**config.mk**
```make
export PLATFORM = ihp-sg13g2
export DESIGN_NAME = bot_update_handshake
export DESIGN_NICKNAME = d
export VERILOG_FILES = /design/src/rtl/bot_update_handshake.sv
export SDC_FILE = /design/constraint.sdc
export NUM_CORES = 1
export LEC_CHECK = 0
export BUFFER_PORTS_ARGS = -buffer_cell sg13g2_buf_2
export CAP_MARGIN = 5
export CORE_MARGIN = 20
export CORE_UTILIZATION = 52
export CTS_CLUSTER_SIZE = 5
export DETAILED_ROUTE_END_ITERATION = 16
export MAX_ROUTING_LAYER = Metal4
export PLACE_DENSITY = 0.86
export SYNTH_ARGS = -nofsm -noshare
export SYNTH_HDL_FRONTEND = slang
export SYNTH_SLANG_ARGS = --single-unit
```
**constraint.sdc**
```tcl
create_clock -name clk -period 2.44 [get_ports clk]
set_input_delay 0.244 -clock clk [delete_from_list [all_inputs] [get_ports clk]]
set_output_delay 0.244 -clock clk [all_outputs]
set_load 0.02 [all_outputs]
```
**src/rtl/bot_update_handshake.sv**
```systemverilog
// Clock-domain handshake between the Rojobot update strobe and mfp_sys (clk_50).
// Synchronizes the strobe, snapshots bot info on its rising edge, holds a pending flag until ack.
module bot_update_handshake #(
    parameter int SYNC_STAGES = 2,
    parameter int INFO_W      = 32,
    parameter int MISS_W      = 8
) (
    input  logic              clk,
    input  logic              reset,
    input  logic              upd_sysregs_in,
    input  logic [INFO_W-1:0] bot_info_in,
    input  logic              int_ack,
    input  logic              clr_missed,
    output logic [INFO_W-1:0] bot_info_out,
    output logic              bot_update_sync,
    output logic              upd_pulse,
    output logic [MISS_W-1:0] missed_cnt
);

    typedef enum logic {
        IDLE    = 1'b0,
        PENDING = 1'b1
    } state_t;

    localparam logic [MISS_W-1:0] MISS_MAX = {MISS_W{1'b1}};
    localparam logic [MISS_W-1:0] MISS_ONE = {{(MISS_W-1){1'b0}}, 1'b1};

    logic [SYNC_STAGES-1:0] sync_r;
    logic                   prev_r;
    logic                   edge_s;
    logic                   miss_inc_s;
    state_t                 state_r;
    state_t                 state_nxt_s;

    // Synchronizer chain plus edge-detect history register
    always_ff @(posedge clk or posedge reset) begin
        if (reset) begin
            sync_r <= '0;
            prev_r <= 1'b0;
        end else begin
            sync_r <= {sync_r[SYNC_STAGES-2:0], upd_sysregs_in};
            prev_r <= sync_r[SYNC_STAGES-1];
        end
    end

    assign edge_s = sync_r[SYNC_STAGES-1] & ~prev_r;

    // FSM state register
    always_ff @(posedge clk or posedge reset) begin
        if (reset) begin
            state_r <= IDLE;
        end else begin
            state_r <= state_nxt_s;
        end
    end

    // FSM next-state: a new update always wins over a simultaneous ack
    always_comb begin
        state_nxt_s = state_r;
        case (state_r)
            IDLE: begin
                if (edge_s) begin
                    state_nxt_s = PENDING;
                end else begin
                    state_nxt_s = IDLE;
                end
            end
            PENDING: begin
                if (edge_s) begin
                    state_nxt_s = PENDING;
                end else if (int_ack) begin
                    state_nxt_s = IDLE;
                end else begin
                    state_nxt_s = PENDING;
                end
            end
            default: begin
                state_nxt_s = IDLE;
            end
        endcase
    end

    // FSM outputs: pending flag and missed-update strobe
    always_comb begin
        bot_update_sync = 1'b0;
        miss_inc_s      = 1'b0;
        case (state_r)
            IDLE: begin
                bot_update_sync = 1'b0;
                miss_inc_s      = 1'b0;
            end
            PENDING: begin
                bot_update_sync = 1'b1;
                miss_inc_s      = edge_s & ~int_ack;
            end
            default: begin
                bot_update_sync = 1'b0;
                miss_inc_s      = 1'b0;
            end
        endcase
    end

    // Snapshot register and one-cycle update pulse
    always_ff @(posedge clk or posedge reset) begin
        if (reset) begin
            bot_info_out <= '0;
            upd_pulse    <= 1'b0;
        end else begin
            upd_pulse <= edge_s;
            if (edge_s) begin
                bot_info_out <= bot_info_in;
            end else begin
                bot_info_out <= bot_info_out;
            end
        end
    end

    // Saturating missed-update counter; clear has priority over increment
    always_ff @(posedge clk or posedge reset) begin
        if (reset) begin
            missed_cnt <= '0;
        end else if (clr_missed) begin
            missed_cnt <= '0;
        end else if (miss_inc_s && (missed_cnt != MISS_MAX)) begin
            missed_cnt <= missed_cnt + MISS_ONE;
        end else begin
            missed_cnt <= missed_cnt;
        end
    end

endmodule
```
==> results of run 1 <==
-- layout make-up --
class	instances	area, um^2	share of cell area
sequential	45	2200	0.536
inverter	5	27.2	0.00662
timing repair buffer	89	789	0.192
clock buffer	9	131	0.0318
clock inverter	3	16.3	0.00397
multi-input combinational	68	942	0.229
-- power breakdown --
group          internal [W]  total (W)  switching [W]
registers           0.00108    0.00111      0.0000267
clock network      0.000139   0.000288       0.000149
logic              0.000100   0.000202       0.000102
-- worst max-delay path, stage by stage (launching register included) --
cell	delay [ns]
dfrbpq_1	0.17
nand2b_2	0.14
inv_1	0.17
buf_1	0.22
buf_1	0.24
mux2_1	0.21
-- cells by family (layout without fill, tap and decap cells) --
group,after synthesis,after routing,share of synthesized area
buffers and inverters,9,106,0.0192
and+or+nand+nor,29,29,0.0882
muxes,33,33,0.187
DFF,45,45,0.687
AOI/OAI and AO/OA,6,6,0.0187
-- worst paths after layout --
path / endpoint / slack (ns) / depth (start not counted)
setup / recovery: bot_info_out[14]$_DFFE_PP0P_ / 1.17 / 5
hold / removal: sync_r[0]$_DFF_PP0_ / 0.11 / 1
setup reg to reg: bot_info_out[14]$_DFFE_PP0P_ / 1.17 / 5
hold reg to reg: sync_r[1]$_DFF_PP0_ / 0.20 / 0
max in group asynchronous: bot_info_out[25]$_DFFE_PP0P_ / 1.39 / 5
min in group asynchronous: missed_cnt[7]$_DFFE_PP0P_ / 0.38 / 2
-- cell usage after synthesis --
cell type	n
nand4_1	3
mux2_1	33
inv_1	5
buf_1	1
nor3_2	1
or2_1	2
nor2b_1	2
nand2b_1	1
dfrbpq_1	45
and3_1	3
a21oi_1	5
a221oi_1	1
nor3_1	6
nand2b_2	2
nand2_1	3
nor2_1	5
buf_2	3
and2_1	1
-- sequential cells by signal (all words and copies together), names as in the netlist --
| name | flops |
|---|---|
| missed_cnt | 8 |
| sync_r | 2 |
| prev_r | 1 |
| bot_info_out | 32 |
| upd_pulse | 1 |
| state_r | 1 |
-- layer usage --
| metal | share of wire | track usage | up-vias | wire length, um |
|---|---|---|---|---|
| Metal2 | 0.59 | 0.178 | 534 | 3790 |
| Metal4 | 0.0017 | 0 | 0 | 11 |
| Metal3 | 0.41 | 0.0928 | 4 | 2590 |
| Metal5 | 0 | - | - | 0 |
| Metal1 | - | - | 656 | - |
-- per-stage QoR --
stage          setup slack (ns)  cells  hold slack (ns)
2_1_floorplan              1.20    122            0.184
3_3_place_gp               1.22    207            0.185
3_5_place_dp               1.17    207            0.190
4_1_cts                    1.15    219            0.104
5_1_grt                    1.09    219           0.0871
6_report                   1.17    219            0.110
==> metrics, run 1 <==
run status finished clean; Worst-Margin Slew 0.243 ns; Synth top area share 0.687; initial antenna violation count 0; area leader, netlist dfrbpq_1; Core Rows 20; via/cell ratio 5.45; most frequent cells in the layout 79 x buf_2, 45 x dfrbpq_1, 33 x mux2_1; Max Clock Skew 0.00253 ns; fraction of layout cells with a size suffix above 1 0.416; gr usage total 0.0906; Synth cell types 18; Tot Pwr 0.00160 W; CP required 2.54 ns; max-fanout violation count 0; Crit. End Element flop; startpoint types flop; Hold Vio Cnt, Final 0; ANT nets after route 0; Die Span Y 119 um; Clk pin slew, worst setup/hold paths 0.04 ns; max-cap viol count 0; first-pass GRT wire length 9610 um; final WL 6390 um; Setup Fix Bufs, Post-CTS 0; largest net degree at the start of global routing 9; Worst EP arrival 1.38 ns; RSZ-0062 raised after global routing no; Clock Latency Late Sink 0.22 ns; first-pass iteration count of the detailed router 4; fin nets 255; Cell Area, Synth 0.00321 mm^2; Placer Congestion 0.704; HP Class primary input to flop; Die W 119 um; power per cell area 389 mW/mm^2; htree depth 3; Initial Utilization 0.542; CTS max path bufs 2; final core utilization 0.695; routed via count 1,194; Setup-failing EPs final 0; hpwl dp 5360 um; cell count after synthesis 122; TritonCTS clock tree done; sequential area share after synthesis 0.687; Synth Net Count 159; clock sink total 45; Slew HR 0.903; Resized cells post-CTS 0; CTS Buf Count 9; Initial DRC Count 46; # diodes 0; Placed Area 0.00396 mm^2; Port Buf Inserts 78; Ys Warns 1; Root Buffer Master buf_4; Final Slew Violations 0; post-layout min period 1.27 ns; GR Overflow Total 0; hold path startpoint upd_sysregs_in; flops & latches, synth 45; Tapcells 0; fmax 0.786 GHz; drt wl/cell 29.2 um; vias in the first global route 1,338; commonest non-fill, non-tap cell in the layout buf_2; Mean Syn Cell Area 26.3 um^2; die area 0.0141 mm^2; post-route cell area 0.00411 mm^2; IO Count 79; Pleak 144 nW; area grow syn2layout 28.1%; ranking of synthesized cells by area dfrbpq_1 69%, mux2_1 19%, nor3_1 1.7%; Filler Cell Count 255; CORE AREA 0.00591 mm^2; worst IR drop on VDD 2370 uV; setup_tns 0 ns; DRC viols 0; CTS Hold Buffers Added 0; Critical Path Fanout Max 8; CP startpoint prev_r$_DFF_PP0_; ratio of final minimum period to clock period 0.522; r2r startpoint prev_r$_DFF_PP0_; type of the worst setup path flop to flop
Power figures use the tool's default switching activity.
==> run 2: changes to the inputs <==
--- a/config.mk
+++ b/config.mk
@@ -8,11 +8,11 @@
 export BUFFER_PORTS_ARGS = -buffer_cell sg13g2_buf_2
 export CAP_MARGIN = 5
 export CORE_MARGIN = 20
-export CORE_UTILIZATION = 52
+export CORE_UTILIZATION = 48
 export CTS_CLUSTER_SIZE = 5
 export DETAILED_ROUTE_END_ITERATION = 16
 export MAX_ROUTING_LAYER = Metal4
-export PLACE_DENSITY = 0.86
+export PLACE_DENSITY = 0.81
 export SYNTH_ARGS = -nofsm -noshare
 export SYNTH_HDL_FRONTEND = slang
 export SYNTH_SLANG_ARGS = --single-unit
==> constraint.sdc (replaced) <==
create_clock -name clk -period 1.2 [get_ports clk]
set_input_delay 0.12 -clock clk [delete_from_list [all_inputs] [get_ports clk]]
set_output_delay 0.12 -clock clk [all_outputs]
set_load 0.02 [all_outputs]
==> run 2 against run 1 <==
- first-iteration DRC count shrank 11%
- wire length is 2.0% higher
- critical path depth fell by 1
- largest power group unchanged
- critical endpoint is now missed_cnt[7]$_DFFE_PP0P_
- cell area up 1.5%
- clock skew is 0.0013 ns higher
- utilization fell by 1.5 points
- cell count grew 1.8%
- fmax grew 21%
==> metrics, run 2 (same netlist as run 1, synthesis figures left out) <==
first-pass GRT wire length 9840 um (+2.4%); P_sw 0.000560 W (+100%); CP most frequent cell nand4_1; startpoint types flop; post-route cell area 0.00417 mm^2 (+1.5%); final WL 6520 um (+2.0%); Worst-Margin Slew 0.236 ns (-0.00724 ns); ratio of final minimum period to clock period 0.880 (+0.358); post-layout min period 1.06 ns (-0.217 ns); fin nets 259 (+1.6%); Setup Fix Bufs, Post-CTS 0 (unchanged); DP Worst Slack 0.179 ns (-0.991 ns); Port Buf Inserts 78 (unchanged); number of flip-flops in the largest register 32 (unchanged); worst-path cell chain nand4_1, nor3_2, nand4_1, a21oi_1; run status finished clean; Hold Vio Cnt, Final 0 (unchanged); largest net degree at the start of global routing 9 (unchanged); # diodes 0 (unchanged); die area 0.0148 mm^2 (+5.5%); vias in the first global route 1,343 (+0.37%); Die Span Y 122 um (+2.7%); first-pass iteration count of the detailed router 4 (unchanged); Crit. End Element flop; drt wl/cell 29.3 um (+0.22%); via/cell ratio 5.47 (+0.34%); power per cell area 779 mW/mm^2 (+100%); TritonCTS clock tree done; worst IR drop on VDD 3940 uV (+66%); Tapcells 0 (unchanged); Placed Area 0.00401 mm^2 (+1.1%); Placer Congestion 0.734 (+4.2%); Pleak 152 nW (+5.7%); commonest non-fill, non-tap cell in the layout buf_2; biggest regs bot_info_out x32, missed_cnt x8, sync_r x2; area grow syn2layout 30.0%; crit path max-delay cell type nor3_2; max-cap viol count 0 (unchanged); Worst EP arrival 1.15 ns (-0.23 ns); Max Clock Skew 0.00384 ns (+0.00131 ns); Root Buffer Master buf_4; max incr delay on CP 0.25 ns (about the same); Clk pin slew, worst setup/hold paths 0.04 ns (about the same); Core Rows 20 (unchanged); CP required 1.29 ns (-1.25 ns); hpwl dp 5430 um (+1.3%); Critical Path Fanout Max 8 (unchanged); Slew HR 0.906 (+0.00289); most frequent cells in the layout 83 x buf_2, 45 x dfrbpq_1, 33 x mux2_1; Sw Ratio 0.172 (-0.00140); gr usage total 0.0881 (-0.00242); DRC viols 0 (unchanged); most flop-heavy register bot_info_out; fmax 0.947 GHz (+21%); HP Class primary input to flop; fraction of layout cells with a size suffix above 1 0.435 (+0.0195); IO Count 79 (unchanged); Sequential Power Share 0.692 (about the same); Initial Utilization 0.523 (-0.0193); GR Overflow Total 0 (unchanged); ANT nets after route 0 (unchanged); Clock Latency Late Sink 0.22 ns (about the same); setup_tns 0 ns (unchanged); Clock power frac 0.179 (about the same); Filler Cell Count 278 (+9.0%); Buffers & Inverters on Critical Path 0 (-3); initial antenna violation count 0 (unchanged); routed via count 1,220 (+2.2%); Die W 122 um (+2.7%); htree depth 3 (unchanged); final core utilization 0.680 (-0.0149); Final Slew Violations 0 (unchanged); RSZ-0062 raised after global routing no; max-fanout violation count 0 (unchanged); cell family with most CP delay simple AND/OR/NAND/NOR gates; type of the worst setup path flop to flop; cell-internal power 0.00269 W (+100%); CTS max path bufs 2 (unchanged); combinational power share 0.128 (about the same); setup ws final 0.144 ns (-1.02 ns); clock sink total 45 (unchanged); CORE AREA 0.00613 mm^2 (+3.7%); Setup-failing EPs final 0 (unchanged); CTS Buf Count 9 (unchanged); Initial DRC Count 41 (-11%)
## run 2: path summary, 6_finish.rpt
| kind | from | end | slack, ns | cells after the start |
|---|---|---|---|---|
| setup / recovery | missed_cnt[2]$_DFFE_PP0P_ | missed_cnt[7]$_DFFE_PP0P_ | 0.14 | 4 |
| hold / removal | clr_missed | missed_cnt[5]$_DFFE_PP0P_ | 0.08 | 3 |
| setup reg to reg | missed_cnt[2]$_DFFE_PP0P_ | missed_cnt[7]$_DFFE_PP0P_ | 0.14 | 4 |
| hold reg to reg | sync_r[0]$_DFF_PP0_ | sync_r[1]$_DFF_PP0_ | 0.19 | 0 |
| max in group asynchronous | reset | bot_info_out[5]$_DFFE_PP0P_ | 0.46 | 5 |
| min in group asynchronous | reset | bot_info_out[31]$_DFFE_PP0P_ | 0.23 | 2 |
## run 2: power by group through the flow
stage / registers [W] / logic, W / clock network [W]
final: 0.00225 / 0.000417 / 0.000583
after global routing: 0.00226 / 0.000447 / 0.000660
after CTS: 0.00225 / 0.000425 / 0.000606
after detailed placement: 0.00227 / 0.000425 / 0
after global placement: 0.00227 / 0.000413 / 0
after floorplan: 0.00235 / 0.000128 / 0
## run 2: final cells by class
type                    count  area (um^2)  area share
multi-input cells          68          942       0.226
clock buffers               9          131      0.0313
inverters                   5         27.2     0.00653
clock inverters             3         16.3     0.00392
flip-flops and latches     45         2200       0.529
repair buffers             93          849       0.204
## run 2: worst register-to-register path: stages (launching register included)
cell	delay [ns]
dfrbpq_1	0.23
nand4_1	0.17
nor3_2	0.25
nand4_1	0.18
a21oi_1	0.10
## run 2: layer usage
layer	up-vias	track usage	wire (um)
Metal5	-	-	0
Metal3	13	0.0959	2800
Metal4	0	0	81
Metal2	545	0.166	3640
Metal1	662	-	-
## run 2: what timing repair did
item,in CTS,in global routing
hold buffers,1,0
endpoints found under the hold margin,1,0
gates resized for setup,0,0
## run 2: per-stage QoR
stage                     instances  total power [W]  hold slack [ns]
after floorplan                 122          0.00248            0.152
after global placement          209          0.00268            0.185
after detailed placement        210          0.00270            0.189
after CTS                       223          0.00328           0.0733
after global routing            223          0.00337           0.0630
final                           223          0.00325           0.0827
